File: config.mk
export PLATFORM = asap7
export DESIGN_NAME = anubis_theta_pipe
export DESIGN_NICKNAME = d
export VERILOG_FILES = /design/src/rtl/anubis_pkg.sv /design/src/rtl/anubis_theta_row.sv /design/src/rtl/anubis_theta_pipe.sv
export SDC_FILE = /design/constraint.sdc
export NUM_CORES = 1
export LEC_CHECK = 0
export ABC_AREA = 1
export BUFFER_PORTS_ARGS = -buffer_cell BUFx2_ASAP7_75t_R
export CELL_PAD_IN_SITES_DETAIL_PLACEMENT = 1
export CELL_PAD_IN_SITES_GLOBAL_PLACEMENT = 1
export CORE_MARGIN = 0.75
export CORE_UTILIZATION = 46
export CORNER = TC
export DETAILED_ROUTE_END_ITERATION = 8
export PLACE_DENSITY = 0.95
export SKIP_CTS_REPAIR_TIMING = 1
export SYNTH_ARGS = -nofsm -noshare
export SYNTH_HDL_FRONTEND = slang
export SYNTH_HIERARCHICAL = 1
export SYNTH_MINIMUM_KEEP_SIZE = 0
export SYNTH_SLANG_ARGS = --single-unit
File: constraint.sdc
# times in ps, capacitances in fF
create_clock -name clk -period 330 [get_ports clk]
set_input_delay 66 -clock clk [delete_from_list [all_inputs] [get_ports clk]]
set_output_delay 66 -clock clk [all_outputs]
set_load 1 [all_outputs]
File: src/rtl/anubis_pkg.sv
// Shared types and GF(2^8) helpers for the Anubis theta diffusion datapath.
// Field polynomial is x^8+x^4+x^3+x^2+1 (0x11D); only its low byte is needed for reduction.
package anubis_pkg;

    localparam logic [7:0] GF_POLY_LO = 8'h1D;
    localparam int         ROW_W      = 32;

    typedef enum logic [1:0] {
        IDLE = 2'd0,
        BUSY = 2'd1,
        HOLD = 2'd2
    } state_t;

    function automatic logic [7:0] xtime(input logic [7:0] b);
        xtime = {b[6:0], 1'b0} ^ (b[7] ? GF_POLY_LO : 8'h00);
    endfunction

    function automatic logic [7:0] gf_mul4(input logic [7:0] b);
        gf_mul4 = xtime(xtime(b));
    endfunction

endpackage

File: src/rtl/anubis_theta_row.sv
// One 32-bit row multiplied by the involutory MDS matrix H = [1 2 4 6; 2 1 6 4; 4 6 1 2; 6 4 2 1].
// Purely combinational; the shared pair sums let each output use one xtime and one gf_mul4.
module anubis_theta_row
    import anubis_pkg::*;
(
    input  logic [ROW_W-1:0] row,
    output logic [ROW_W-1:0] mixed
);

    logic [7:0] b0, b1, b2, b3;
    logic [7:0] s13, s02, s23, s01;
    logic [7:0] c0, c1, c2, c3;

    assign {b3, b2, b1, b0} = row;

    assign s13 = b1 ^ b3;
    assign s02 = b0 ^ b2;
    assign s23 = b2 ^ b3;
    assign s01 = b0 ^ b1;

    assign c0 = b0 ^ xtime(s13) ^ gf_mul4(s23);
    assign c1 = b1 ^ xtime(s02) ^ gf_mul4(s23);
    assign c2 = b2 ^ xtime(s13) ^ gf_mul4(s01);
    assign c3 = b3 ^ xtime(s02) ^ gf_mul4(s01);

    assign mixed = {c3, c2, c1, c0};

endmodule

File: src/rtl/anubis_theta_pipe.sv
// Handshaked theta stage: one block register transformed in place, ROWS_PER_CYCLE rows per BUSY cycle.
// Bypassed blocks skip BUSY and are presented unchanged on the cycle after acceptance.
module anubis_theta_pipe
    import anubis_pkg::*;
#(
    parameter int  ROWS           = 4,
    parameter int  ROWS_PER_CYCLE = 4,
    localparam int DATA_W         = ROW_W * ROWS
) (
    input  logic              clk,
    input  logic              rst,
    input  logic              in_valid,
    output logic              in_ready,
    input  logic [DATA_W-1:0] in_data,
    input  logic              in_bypass,
    output logic              out_valid,
    input  logic              out_ready,
    output logic [DATA_W-1:0] out_data
);

    localparam int S     = ROWS / ROWS_PER_CYCLE;
    localparam int CNT_W = (S > 1) ? $clog2(S) : 1;

    if ((ROWS < 4) || (ROWS > 10) || (ROWS_PER_CYCLE < 1) ||
        ((ROWS % ROWS_PER_CYCLE) != 0)) begin : g_bad_cfg
        $error("anubis_theta_pipe: ROWS must be 4..10 and divisible by ROWS_PER_CYCLE");
    end

    state_t             state, state_nxt;
    logic [CNT_W-1:0]   row_cnt, row_cnt_nxt;
    logic [DATA_W-1:0]  blk_p1, blk_nxt, blk_theta;
    logic               vld_p1;
    logic               accept;

    logic [ROW_W-1:0]   slice_rows [ROWS_PER_CYCLE];
    logic [ROW_W-1:0]   mixed_rows [ROWS_PER_CYCLE];

    // Slice mux: select the RPC rows addressed by row_cnt
    always_comb begin
        for (int i = 0; i < ROWS_PER_CYCLE; i++) begin
            slice_rows[i] = '0;
            for (int s = 0; s < S; s++) begin
                if (row_cnt == CNT_W'(s)) begin
                    slice_rows[i] = blk_p1[(s*ROWS_PER_CYCLE + i)*ROW_W +: ROW_W];
                end
            end
        end
    end

    for (genvar i = 0; i < ROWS_PER_CYCLE; i++) begin : g_row
        anubis_theta_row u_row (
            .row   (slice_rows[i]),
            .mixed (mixed_rows[i])
        );
    end

    // Write-back: only the addressed slice changes, the rest of the block is kept
    always_comb begin
        blk_theta = blk_p1;
        for (int s = 0; s < S; s++) begin
            for (int i = 0; i < ROWS_PER_CYCLE; i++) begin
                if (row_cnt == CNT_W'(s)) begin
                    blk_theta[(s*ROWS_PER_CYCLE + i)*ROW_W +: ROW_W] = mixed_rows[i];
                end
            end
        end
    end

    assign vld_p1    = (state == HOLD);
    assign in_ready  = !rst && ((state == IDLE) || ((state == HOLD) && out_ready));
    assign accept    = in_valid && in_ready;
    assign out_valid = vld_p1;
    assign out_data  = blk_p1;

    always_comb begin
        state_nxt   = state;
        row_cnt_nxt = row_cnt;
        blk_nxt     = blk_p1;
        unique case (state)
            IDLE: begin
                if (accept) begin
                    blk_nxt     = in_data;
                    row_cnt_nxt = '0;
                    state_nxt   = in_bypass ? HOLD : BUSY;
                end
            end
            BUSY: begin
                blk_nxt = blk_theta;
                if (row_cnt == CNT_W'(S - 1)) begin
                    row_cnt_nxt = '0;
                    state_nxt   = HOLD;
                end else begin
                    row_cnt_nxt = row_cnt + CNT_W'(1);
                end
            end
            HOLD: begin
                if (accept) begin
                    blk_nxt     = in_data;
                    row_cnt_nxt = '0;
                    state_nxt   = in_bypass ? HOLD : BUSY;
                end else if (out_ready) begin
                    state_nxt = IDLE;
                end
            end
            default: begin
                state_nxt   = IDLE;
                row_cnt_nxt = '0;
            end
        endcase
    end

    // Block register stage
    always_ff @(posedge clk) begin
        if (rst) begin
            state   <= IDLE;
            row_cnt <= '0;
            blk_p1  <= '0;
        end else begin
            state   <= state_nxt;
            row_cnt <= row_cnt_nxt;
            blk_p1  <= blk_nxt;
        end
    end

endmodule

Word-level counts from Yosys, hierarchy flattened
Cells that the tools add are included.
- register bits after elaboration: 131
- output and inout port bits: 130
- bitwise gates (word level): 72
- mux-type cells: 43
- add/sub/neg operators: 1
- equal/unequal tests: 6
- reductions and logical operators: 10
- operators with widths (cell ; count):
    $xor A8 B8 Y8 ; 72
    $mux W32 ; 8
    $pmux W128 S2 ; 1
    $mux W128 ; 1
    $mux W5 ; 24
    $mux W2 ; 5
    $pmux W2 S3 ; 1
    $reduce_and A3 Y1 ; 2
    $ne A2 B2 Y1 const B ; 2
    $logic_and A1 B1 Y1 ; 3
    $ne A3 B1 Y1 const B ; 1
    $eq A2 B1 Y1 const B ; 1
    $eq A2 B2 Y1 const B ; 1
    $logic_not A2 Y1 ; 1
    $mux W1 ; 2
    $ne A2 B1 Y1 const B ; 1
    $pmux W1 S2 ; 1
    $reduce_bool A2 Y1 ; 1
    $reduce_or A2 Y1 ; 1
    $add A1 B1 Y1 const B ; 1
    $logic_not A1 Y1 ; 1
    $logic_or A1 B1 Y1 ; 1

Logic depth before layout (Yosys ltp)
Gate-level depths: netlist of run 1.
- depth in word-level cells: 9
- depth in mapped cells: 10
- mapped depth without buffers: 10

Cells and area by module
The synthesis of run 1 kept the hierarchy.
- modules (own cells, without submodules) (module ; area each (µm²) ; cells an instance ; sequential area each (µm²) ; instances):
    anubis_theta_pipe ; 129.631 ; 1143 ; 37.908 ; 1
    anubis_theta_row ; 21.506 ; 155 ; 0.000 ; 4

Worst setup path after synthesis of run 1
No wires, ideal clock.
- kind: register to register
- from: register blk_p1[119] (netlist: out_data[119])
- to: register blk_p1[106] (netlist: out_data[106])
- library setup time: 21.5 ps
- slack: 41.5 ps
- data required time: 308.5 ps
- buffers on the path: 0
- cell stages (with the launch flop): 10
- arrival: 267.0 ps
- path through: DFFHQNx1 -> INVx1 -> XOR2x2 -> XOR2x1 -> XOR2x1 -> XOR2x1 -> INVx1 -> OAI21x1 -> OAI21x1 -> AOI21x1
- longest elaborated chain between the ends: 8
- RTL lines (what ; line ; text):
    from (decl) ; anubis_theta_pipe.sv:31 ; logic [DATA_W-1:0] blk_p1, blk_nxt, blk_theta;
    from (signal assigned) ; anubis_theta_pipe.sv:121 ; blk_p1 <= blk_nxt;
    $mux W32 ; anubis_theta_pipe.sv:43 ; if (row_cnt == CNT_W'(s)) begin
    $xor A8 B8 Y8 ; anubis_theta_row.sv:17 ; assign s02 = b0 ^ b2;
    $mux W5 ; anubis_pkg.sv:15 ; xtime = {b[6:0], 1'b0} ^ (b[7] ? GF_POLY_LO : 8'h00);
    $xor A8 B8 Y8 ; anubis_pkg.sv:15 ;
    $xor A8 B8 Y8 (2 in a row) ; anubis_theta_row.sv:22 ; assign c1 = b1 ^ xtime(s02) ^ gf_mul4(s23);
    $mux W32 ; anubis_theta_pipe.sv:62 ; if (row_cnt == CNT_W'(s)) begin
    net blk_theta[106] ; anubis_theta_pipe.sv:31 ;
    $pmux W128 S2 ; anubis_theta_pipe.sv:79 ; unique case (state)
The timed path passes the listed nets, and every way through them passes these cells. The select of a mux whose other input is x is not followed.
A chain may end at the register's enable or synchronous reset.

Worst setup path after layout of run 1
- from: register state[0]
- to: register blk_p1[7] (netlist: out_data[7])
- longest elaborated chain between the ends: 7
- RTL lines (what ; line ; text):
    from (decl) ; anubis_theta_pipe.sv:29 ; state_t state, state_nxt;
    from (signal assigned) ; anubis_theta_pipe.sv:119 ; state <= state_nxt;
    $eq A2 B2 Y1 ; anubis_theta_pipe.sv:70, anubis_theta_pipe.sv:79 ;
    $logic_and A1 B1 Y1 ; anubis_theta_pipe.sv:70 ; assign in_ready = !rst && ((state == IDLE) || ((state == HOLD) && out_ready));
    $logic_or A1 B1 Y1 ; anubis_theta_pipe.sv:70 ;
    $logic_and A1 B1 Y1 ; anubis_theta_pipe.sv:70 ;
    $logic_and A1 B1 Y1 ; anubis_theta_pipe.sv:71 ; assign accept = in_valid && in_ready;
    $ne A2 B1 Y1 (no source line) ; n/a ;
    $reduce_and A3 Y1 (no source line) ; n/a ;
Several ways; a longest one is shown, not always the timed one.

==> flow_metrics.env, run 1 <==
export IMPL_p_per_area_nw_per_um2=10400
export IMPL_postRouteWirelength_mm=5.58
export IMPL_nNetsFinal=2150
export IMPL_cts_buffer_depth=2
export IMPL_p_switching_w=0.000908
export IMPL_crit_type="register to register"
export IMPL_numClockSinks=130
export IMPL_die_w_microns=23.2
export IMPL_rows=79
export IMPL_post_route_drc_count=0
export IMPL_final_util=0.539
export IMPL_grt_pass1_vias=15749
export IMPL_clk_pin_slew_ps=14
export IMPL_synth_seq_area_share=0.176
export IMPL_intPower_w=0.00169
export IMPL_detail_route_antenna_nets=0
export IMPL_fin_crit_ps=331
export IMPL_die_h_microns=23.2
export IMPL_drv_cap=0
export IMPL_dieArea_sq_um=536
export IMPL_diodes=0
export IMPL_crit_arrival_ps=388
export IMPL_drv_slew=59
export IMPL_endpoint_kind="register"
export IMPL_max_freq_ghz=3.02
export IMPL_postLayoutCellArea_sq_um=249
export IMPL_clock_latency_ps=85
export IMPL_track_usage=0.127
export IMPL_grt_ovfl_total=0
export IMPL_cpMaxStageDelayCell="DFFHQNx3"
export IMPL_slew_headroom=-0.385
export IMPL_worstPathRequired_ps=387
export IMPL_synthesis_area_sq_um=216
export IMPL_fin_ws_ps=-0.825
export IMPL_ir_drop_mv=5.78
export IMPL_h_tree_depth=4
export IMPL_grt_pass1_wl_mm=8.56
export IMPL_critPathLaunchType="register"
export IMPL_gp_congestion=0.568
export IMPL_status="complete, but fails checks"
export IMPL_grt_max_degree=118
export IMPL_syn_num_nets=1896
export IMPL_layout_drive_gt1_share=0.374
export IMPL_swShare=0.350
export IMPL_combPwrFrac=0.503
export IMPL_path_buf_inv=2
export IMPL_leakagePower_nw=221
export IMPL_worst_pin_slew_ps=443
export IMPL_via_per_inst=7.28
export IMPL_finalHoldViolCount=0
export IMPL_final_common_cell="OAI21x1"
export IMPL_syn_area_per_cell_sq_um=0.122
export IMPL_detail_route_wl_per_cell_microns=2.55
export IMPL_io_pins=263
export IMPL_dr_total_vias=15914
export IMPL_path_cells="BUFx3 -> NOR2x2 -> BUFx10 -> OAI21x1 -> AOI21x1"
export IMPL_setup_viol=1
export IMPL_cts_made_buffers=17
export IMPL_area_growth_pct=15.2
export IMPL_syn_instance_count=1763
export IMPL_min_path_type="input pin to register"
export IMPL_postPlaceCellArea_sq_um=239
export IMPL_hpwlAfterDp_mm=4.31
export IMPL_core_sq_um=461
export IMPL_start_util=0.468
export IMPL_tritoncts="done"
export IMPL_yosysUniqueCellTypes=18
export IMPL_drt_first_pass_iters=4
export IMPL_fin_tns_setup_ps=-0.825
export IMPL_clock_root_buffer="BUFx8"
export IMPL_final_cell_mix="385 x OAI21x1, 293 x INVx1, 292 x XOR2x2"
export IMPL_violations="slew limit, setup timing"
export IMPL_crit_family="flip-flops"
export IMPL_p_clk_frac=0.295
export IMPL_drtIter0Drc=189
export IMPL_io_buffers=262
export IMPL_yosysWarnings=36
export IMPL_p_seq_frac=0.202
export IMPL_ys_seq_elements=130
export IMPL_slowest_delay_ps=80
export IMPL_worst_path_max_fanout=76
export IMPL_period_share=1.00
export IMPL_fin_skew_ps=9.08
cells in the mapped netlist:
library cell / number / share of area
NAND2x2: 1 / 0.00068
INVx2: 1 / 0.00027
NOR3x1: 2 / 0.0015
BUFx2: 81 / 0.027
OR2x2: 1 / 0.00041
XNOR2x2: 92 / 0.068
AOI21x1: 194 / 0.10
BUFx6f: 1 / 0.00068
NOR2x2: 2 / 0.0014
BUFx4f: 10 / 0.0054
XOR2x1: 40 / 0.032
BUFx3: 8 / 0.0032
NOR2x1: 34 / 0.014
DFFHQNx1: 130 / 0.18
INVx1: 296 / 0.060
NAND2x1: 193 / 0.078
XOR2x2: 292 / 0.22
OAI21x1: 385 / 0.21
kinds of logic (layout without fill, tap and decap cells):
group           after synthesis  in the layout  synth area share
compound gates              579            579             0.313
simple gates                233            233            0.0960
flops                       130            130             0.176
xor+xnor                    424            424             0.318
buf+inv                     397            663            0.0970
sequential cells by signal, indices dropped and copies added, names as in the netlist:
register  flops
state         2
out_data    128
path summary, 6_finish.rpt:
path	start	to	slack (ps)	cells after the start
setup / recovery	state[0]	out_data[7]	-0.8	5
hold / removal	in_data[102]	out_data[102]	14	5
setup reg to reg	state[0]	out_data[7]	-0.8	5
hold reg to reg	out_data[24]	out_data[24]	84	3
layout make-up:
type	instances	area [sq um]
fill	3181	212
multi-input combinational	1236	157
sequential	130	37.9
timing repair buffer	335	27.7
inverter	297	13.1
clock buffer	29	8.21
tap	158	4.61
clock inverter	2	0.146
power by group through the flow:
stage | clock network [W] | registers (W) | logic (W)
global placement | 0 | 0.000535 | 0.00127
finish | 0.000765 | 0.000524 | 0.00131
floorplan | 0 | 0.000534 | 0.00111
detailed placement | 0 | 0.000536 | 0.00130
global route | 0.000789 | 0.000524 | 0.00136
CTS | 0.000771 | 0.000524 | 0.00130
tightest hold or removal path, stage by stage:
cell and delay (ps):
BUFx2 16, OAI21x1 7, OAI21x1 7, OAI21x1 7, AOI21x1 8
per-stage QoR:
stage	hold slack (ps)	total power (W)	instances	worst slack, ps
floorplan	82.3	0.00164	1763	41.5
global placement	82.9	0.00180	2151	33.3
detailed placement	83.7	0.00183	2151	21.0
CTS	8.84	0.00260	2182	-27.7
global route	9.09	0.00267	2187	-5.45
finish	13.6	0.00259	2187	-0.825
routing by layer:
metal,up-vias,track usage,wire [microns]
M4,185,0.0344,433
M2,8954,0.269,2010
M6,0,0,0
M1,5938,-,-
M3,837,0.280,2970
M5,0,0.0303,167
M7,-,0,0
No activity file was read; power rests on OpenSTA's default activity.
==> run 2: changes to the inputs <==
--- a/config.mk
+++ b/config.mk
@@ -7,16 +7,15 @@
 export LEC_CHECK = 0
 export ABC_AREA = 1
 export BUFFER_PORTS_ARGS = -buffer_cell BUFx2_ASAP7_75t_R
+export CAP_MARGIN = 20
 export CELL_PAD_IN_SITES_DETAIL_PLACEMENT = 1
 export CELL_PAD_IN_SITES_GLOBAL_PLACEMENT = 1
 export CORE_MARGIN = 0.75
-export CORE_UTILIZATION = 46
+export CORE_UTILIZATION = 45
 export CORNER = TC
 export DETAILED_ROUTE_END_ITERATION = 8
-export PLACE_DENSITY = 0.95
+export PLACE_DENSITY = 0.94
 export SKIP_CTS_REPAIR_TIMING = 1
 export SYNTH_ARGS = -nofsm -noshare
 export SYNTH_HDL_FRONTEND = slang
-export SYNTH_HIERARCHICAL = 1
-export SYNTH_MINIMUM_KEEP_SIZE = 0
 export SYNTH_SLANG_ARGS = --single-unit
==> flow_metrics.env, run 2 <==
export IMPL_numClockSinks=130
export IMPL_post_route_drc_count=0
export IMPL_io_buffers=262
export IMPL_rows=74
export IMPL_min_path_type="input pin to register"
export IMPL_synth_seq_area_share=0.206
export IMPL_clock_latency_ps=92
export IMPL_ys_flop_type="DFFHQNx1"
export IMPL_final_common_cell="XOR2x2"
export IMPL_final_cell_mix="345 x XOR2x2, 301 x BUFx2, 139 x INVx1"
export IMPL_clock_root_buffer="BUFx4"
export IMPL_worst_path_max_fanout=96
export IMPL_setup_viol=31
export IMPL_drv_cap=0
export IMPL_diodes=0
export IMPL_h_tree_depth=4
export IMPL_detail_route_antenna_nets=0
export IMPL_layout_drive_gt1_share=0.500
export IMPL_synthesis_area_sq_um=184
export IMPL_instances_no_fill=1842
export IMPL_n_fill_cell=2793
export IMPL_area_growth_pct=16.1
export IMPL_clk_pin_slew_ps=16
export IMPL_cts_made_buffers=17
export IMPL_final_util=0.530
export IMPL_ys_seq_elements=130
export IMPL_leakagePower_nw=193
export IMPL_fin_ws_ps=-28.6
export IMPL_syn_num_nets=1548
export IMPL_postRouteWirelength_mm=4.76
export IMPL_synth_top_area_cell="XOR2x2"
export IMPL_yosysWarnings=1
export IMPL_via_per_inst=7.26
export IMPL_start_util=0.457
export IMPL_crit_type="register to register"
export IMPL_synth_commonest_cells="345 x XOR2x2, 141 x INVx1, 130 x DFFHQNx1"
export IMPL_grt_pass1_wl_mm=7.13
export IMPL_multi_input_area_sq_um=133
export IMPL_grt_max_degree=97
export IMPL_drtIter0Drc=161
export IMPL_register_area_sq_um=37.9
export IMPL_detail_route_wl_per_cell_microns=2.59
export IMPL_worstHoldStart="in_data[51]"
export IMPL_yosysUniqueCellTypes=24
export IMPL_p_per_area_nw_per_um2=11100
export IMPL_r2r_start="state[0]"
export IMPL_dr_total_vias=13379
export IMPL_die_w_microns=21.7
export IMPL_syn_instance_count=1415
export IMPL_fin_skew_ps=6.12
export IMPL_crit_path_start="state[0]"
export IMPL_nNetsFinal=1814
export IMPL_total_power_w=0.00237
export IMPL_synth_top_area_share=0.300
export IMPL_core_sq_um=404
export IMPL_dp_slack_ps=25.0
export IMPL_grt_pass1_vias=13185
export IMPL_syn_area_per_cell_sq_um=0.130
export IMPL_synthArstFlopShare=0
export IMPL_dieArea_sq_um=472
export IMPL_grt_ovfl_total=0
export IMPL_yosys_cell_count_top_type="XOR2x2"
export IMPL_status="complete, but fails checks"
export IMPL_fin_crit_ps=359
export IMPL_period_share=1.09
export IMPL_die_h_microns=21.7
export IMPL_drv_slew=29
export IMPL_finalHoldViolCount=0
export IMPL_tritoncts="done"
export IMPL_critPathLaunchType="register"
export IMPL_drt_first_pass_iters=3
export IMPL_ir_drop_mv=3.39
export IMPL_violations="slew limit, setup timing"
export IMPL_hpwlAfterDp_mm=3.60
export IMPL_cts_buffer_depth=2
export IMPL_largest_reg_flops=128
export IMPL_endpoint_kind="register"
export IMPL_track_usage=0.120
export IMPL_io_pins=263
export IMPL_max_freq_ghz=2.79
export IMPL_gp_congestion=0.560
export IMPL_synthTopCellsByArea="XOR2x2 30%, DFFHQNx1 21%, AOI21x1 8.2%"
export IMPL_slew_headroom=-0.0811
export IMPL_dp_cells=1772
export IMPL_worstPathRequired_ps=414
export IMPL_crit_arrival_ps=443
export IMPL_worst_pin_slew_ps=346
==> run 2: cell count changes after synthesis, moves of 65 or more <==
cell	previous run	this run
AOI21x1	194	129
AO21x1	0	92
OAI21x1	385	47
INVx1	296	141
OA21x2	0	110
XNOR2x2	92	27
NAND2x1	193	100
==> run 2: layout make-up <==
cell class,instances,share of cell area
Tap cell,148,0.0202
Inverter,144,0.0300
Clock buffer,29,0.0273
Multi-Input combinational cell,1062,0.624
Timing Repair Buffer,326,0.120
Sequential cell,130,0.177
Clock inverter,3,0.00102
==> run 2: final timing paths <==
path	to	slack, ps	depth (start not counted)
worst max-delay path	out_data[127]	-29	6
worst min-delay path	out_data[51]	12	4
worst max register to register	out_data[127]	-29	6
worst min register to register	state[0]	81	3
==> run 2: power breakdown <==
group          total, W  switching, W  leakage [nW]  internal [W]
combinational   0.00121      0.000527           155      0.000680
sequential     0.000585     0.0000632          29.1      0.000522
clock          0.000577      0.000208          8.94      0.000368
==> run 2: through the flow <==
stage	hold slack [ps]	instance area, sq um	setup TNS (ps)
2_1_floorplan	74.5	184	0
3_3_place_gp	77.4	205	0
3_5_place_dp	79.5	205	0
4_1_cts	-8.94	211	0
5_1_grt	3.38	214	-65.7
6_report	12.0	214	-482
==> run 2: cells by family after synthesis <==
logic type,after synthesis,share of synthesized area
xor gates and xnor gates,424,0.373
AOI/OAI and AO/OA,416,0.246
buffers and inverters,223,0.0699
and+or+nand+nor,222,0.105
DFF,130,0.206
==> run 2: metal layers <==
layer / wire (microns) / track usage / vias to the layer above
M5: 140 / 0.0315 / 0
M6: 0 / 0 / 0
M4: 398 / 0.0370 / 181
M1: - / - / 4981
M3: 2520 / 0.259 / 730
M7: 0 / 0 / -
M2: 1710 / 0.256 / 7487
==> run 2: critical path: stages, from the launching register on <==
cell,delay (ps)
DFFHQNx1,54
INVx2,16
AND2x2,34
BUFx24,34
AO21x1,59
OA21x2,19
OA21x2,24
==> run 3: changes to the inputs <==
--- a/config.mk
+++ b/config.mk
@@ -14,7 +14,7 @@
 export CORE_UTILIZATION = 45
 export CORNER = TC
 export DETAILED_ROUTE_END_ITERATION = 8
-export PLACE_DENSITY = 0.94
+export PLACE_DENSITY = 0.88
 export SKIP_CTS_REPAIR_TIMING = 1
 export SYNTH_ARGS = -nofsm -noshare
 export SYNTH_HDL_FRONTEND = slang
==> flow_metrics.env, run 3 (synthesis results as in run 2) <==
export IMPL_detail_route_antenna_nets=0
export IMPL_rows=74
export IMPL_layout_drive_gt1_share=0.498
export IMPL_min_to="out_data[0]"
export IMPL_leakagePower_nw=191
export IMPL_tritoncts="done"
export IMPL_ir_drop_mv=3.79
export IMPL_largest_reg_flops=128
export IMPL_final_cell_mix="345 x XOR2x2, 302 x BUFx2, 139 x INVx1"
export IMPL_area_growth_pct=15.4
export IMPL_reg2reg_slack_ps=14
export IMPL_final_util=0.527
export IMPL_io_pins=263
export IMPL_grt_pass1_vias=13023
export IMPL_fin_tns_setup_ps=0
export IMPL_grt_ovfl_total=0
export IMPL_grt_max_degree=104
export IMPL_slew_headroom=0.262
export IMPL_slowest_delay_ps=64
export IMPL_finalHoldViolCount=0
export IMPL_setup_viol=0
export IMPL_core_sq_um=404
export IMPL_intPower_w=0.00151
export IMPL_worst_path_max_fanout=76
export IMPL_io_buffers=262
export IMPL_path_buf_inv=2
export IMPL_r2r_end="out_data[31]"
export IMPL_postLayoutCellArea_sq_um=213
export IMPL_diodes=0
export IMPL_cts_made_buffers=17
export IMPL_path_cells="NOR2x1 -> INVx1 -> AND3x1 -> BUFx24 -> AO21x1 -> OA21x2 -> OA21x2"
export IMPL_crit_family="compound AO/OA/AOI/OAI gates"
export IMPL_cts_buffer_depth=2
export IMPL_status="finished, final reports clean"
export IMPL_fin_skew_ps=5.95
export IMPL_period_share=0.958
export IMPL_p_clk_frac=0.221
export IMPL_wl_m3_mm=2.39
export IMPL_p_seq_frac=0.255
export IMPL_p_switching_w=0.000786
export IMPL_h_tree_depth=4
export IMPL_wl_m2_mm=1.76
export IMPL_drt_first_pass_iters=5
export IMPL_nNetsFinal=1808
export IMPL_grt_setup_unrepaired="no"
export IMPL_numClockSinks=130
export IMPL_gp_congestion=0.558
export IMPL_via_per_inst=7.20
export IMPL_drtIter0Drc=167
export IMPL_cpMaxStageDelayCell="DFFHQNx1"
export IMPL_dieArea_sq_um=472
export IMPL_p_per_area_nw_per_um2=10800
export IMPL_wl_m4_microns=379
export IMPL_post_route_drc_count=0
export IMPL_die_w_microns=21.7
export IMPL_die_h_microns=21.7
export IMPL_critPathLaunchType="register"
export IMPL_whs_ps=5.54
export IMPL_postPlaceCellArea_sq_um=205
export IMPL_detail_route_wl_per_cell_microns=2.53
export IMPL_min_path_cells=3
export IMPL_r2r_start="state[1]"
export IMPL_max_freq_ghz=3.16
export IMPL_drv_slew=0
export IMPL_crit_arrival_ps=390
export IMPL_fin_crit_ps=316
export IMPL_min_path_type="input pin to register"
export IMPL_start_util=0.457
export IMPL_combPwrFrac=0.524
export IMPL_worstPathRequired_ps=404
export IMPL_dp_cells=1770
export IMPL_grt_pass1_wl_mm=7.09
export IMPL_worst_pin_slew_ps=236
export IMPL_dr_total_vias=13223
export IMPL_instances_no_fill=1836
export IMPL_swShare=0.342
export IMPL_clock_root_buffer="BUFx4"
export IMPL_worstHoldStart="in_data[0]"
export IMPL_track_usage=0.118
export IMPL_hpwlAfterDp_mm=3.49
export IMPL_endpoint_kind="register"
export IMPL_drv_cap=0
export IMPL_clock_latency_ps=88
export IMPL_critPathMostFrequentCell="OA21x2"
export IMPL_clk_pin_slew_ps=14
export IMPL_postRouteWirelength_mm=4.65
export IMPL_crit_type="register to register"
export IMPL_rr_worst_depth=7
export IMPL_final_common_cell="XOR2x2"
[run 3: cell types whose count changed in the layout (fill, tap and decap cells not counted)]
| cell | change |
|---|---|
| INVx3 | -2 |
| BUFx24 | -1 |
| BUFx4f | +2 |
| BUFx10 | -3 |
| BUFx3 | -3 |
| BUFx2 | +1 |
[run 3: final cells by class]
class,count,area (sq um)
Multi-Input combinational cell,1062,133
Inverter,144,6.42
Tap cell,148,4.32
Clock inverter,1,0.0729
Sequential cell,130,37.9
Fill cell,2775,191
Clock buffer,31,5.19
Timing Repair Buffer,320,25.3
[run 3: worst max-delay path by stage]
stage	start	endpoint	slack, ps	depth (start not counted)
after floorplan	out_data[111]	out_data[116]	73	6
after global placement	out_ready	out_data[95]	30	9
after detailed placement	out_ready	out_data[30]	20	8
after CTS	state[1]	in_ready	27	5
after global routing	state[1]	out_data[23]	13	7
final	state[1]	out_data[31]	14	7
[run 3: power groups by stage]
stage / sequential, W / combinational [W] / clock (W)
6_report: 0.000585 / 0.00120 / 0.000507
3_3_place_gp: 0.000597 / 0.00118 / 0
2_1_floorplan: 0.000583 / 0.00105 / 0
3_5_place_dp: 0.000599 / 0.00119 / 0
5_1_grt: 0.000588 / 0.00125 / 0.000528
4_1_cts: 0.000585 / 0.00120 / 0.000510
[run 3: metrics by stage]
step,setup slack (ps),total power [W]
2_1_floorplan,73.3,0.00163
3_3_place_gp,30.2,0.00178
3_5_place_dp,20.5,0.00179
4_1_cts,26.8,0.00230
5_1_grt,12.9,0.00237
6_report,14.0,0.00230
[run 3: layer usage]
layer	up-vias	track usage	share of wire
M5	0	0.0257	0.026
M1	4962	-	-
M3	737	0.251	0.51
M2	7353	0.262	0.38
M4	171	0.0319	0.081
M7	-	0	0
M6	0	0	0
[run 3: worst reg2reg max path, stage delays in order (launching register included)]
cell	delay [ps]
DFFHQNx1	64
NOR2x1	22
INVx1	17
AND3x1	39
BUFx24	34
AO21x1	82
OA21x2	23
OA21x2	22
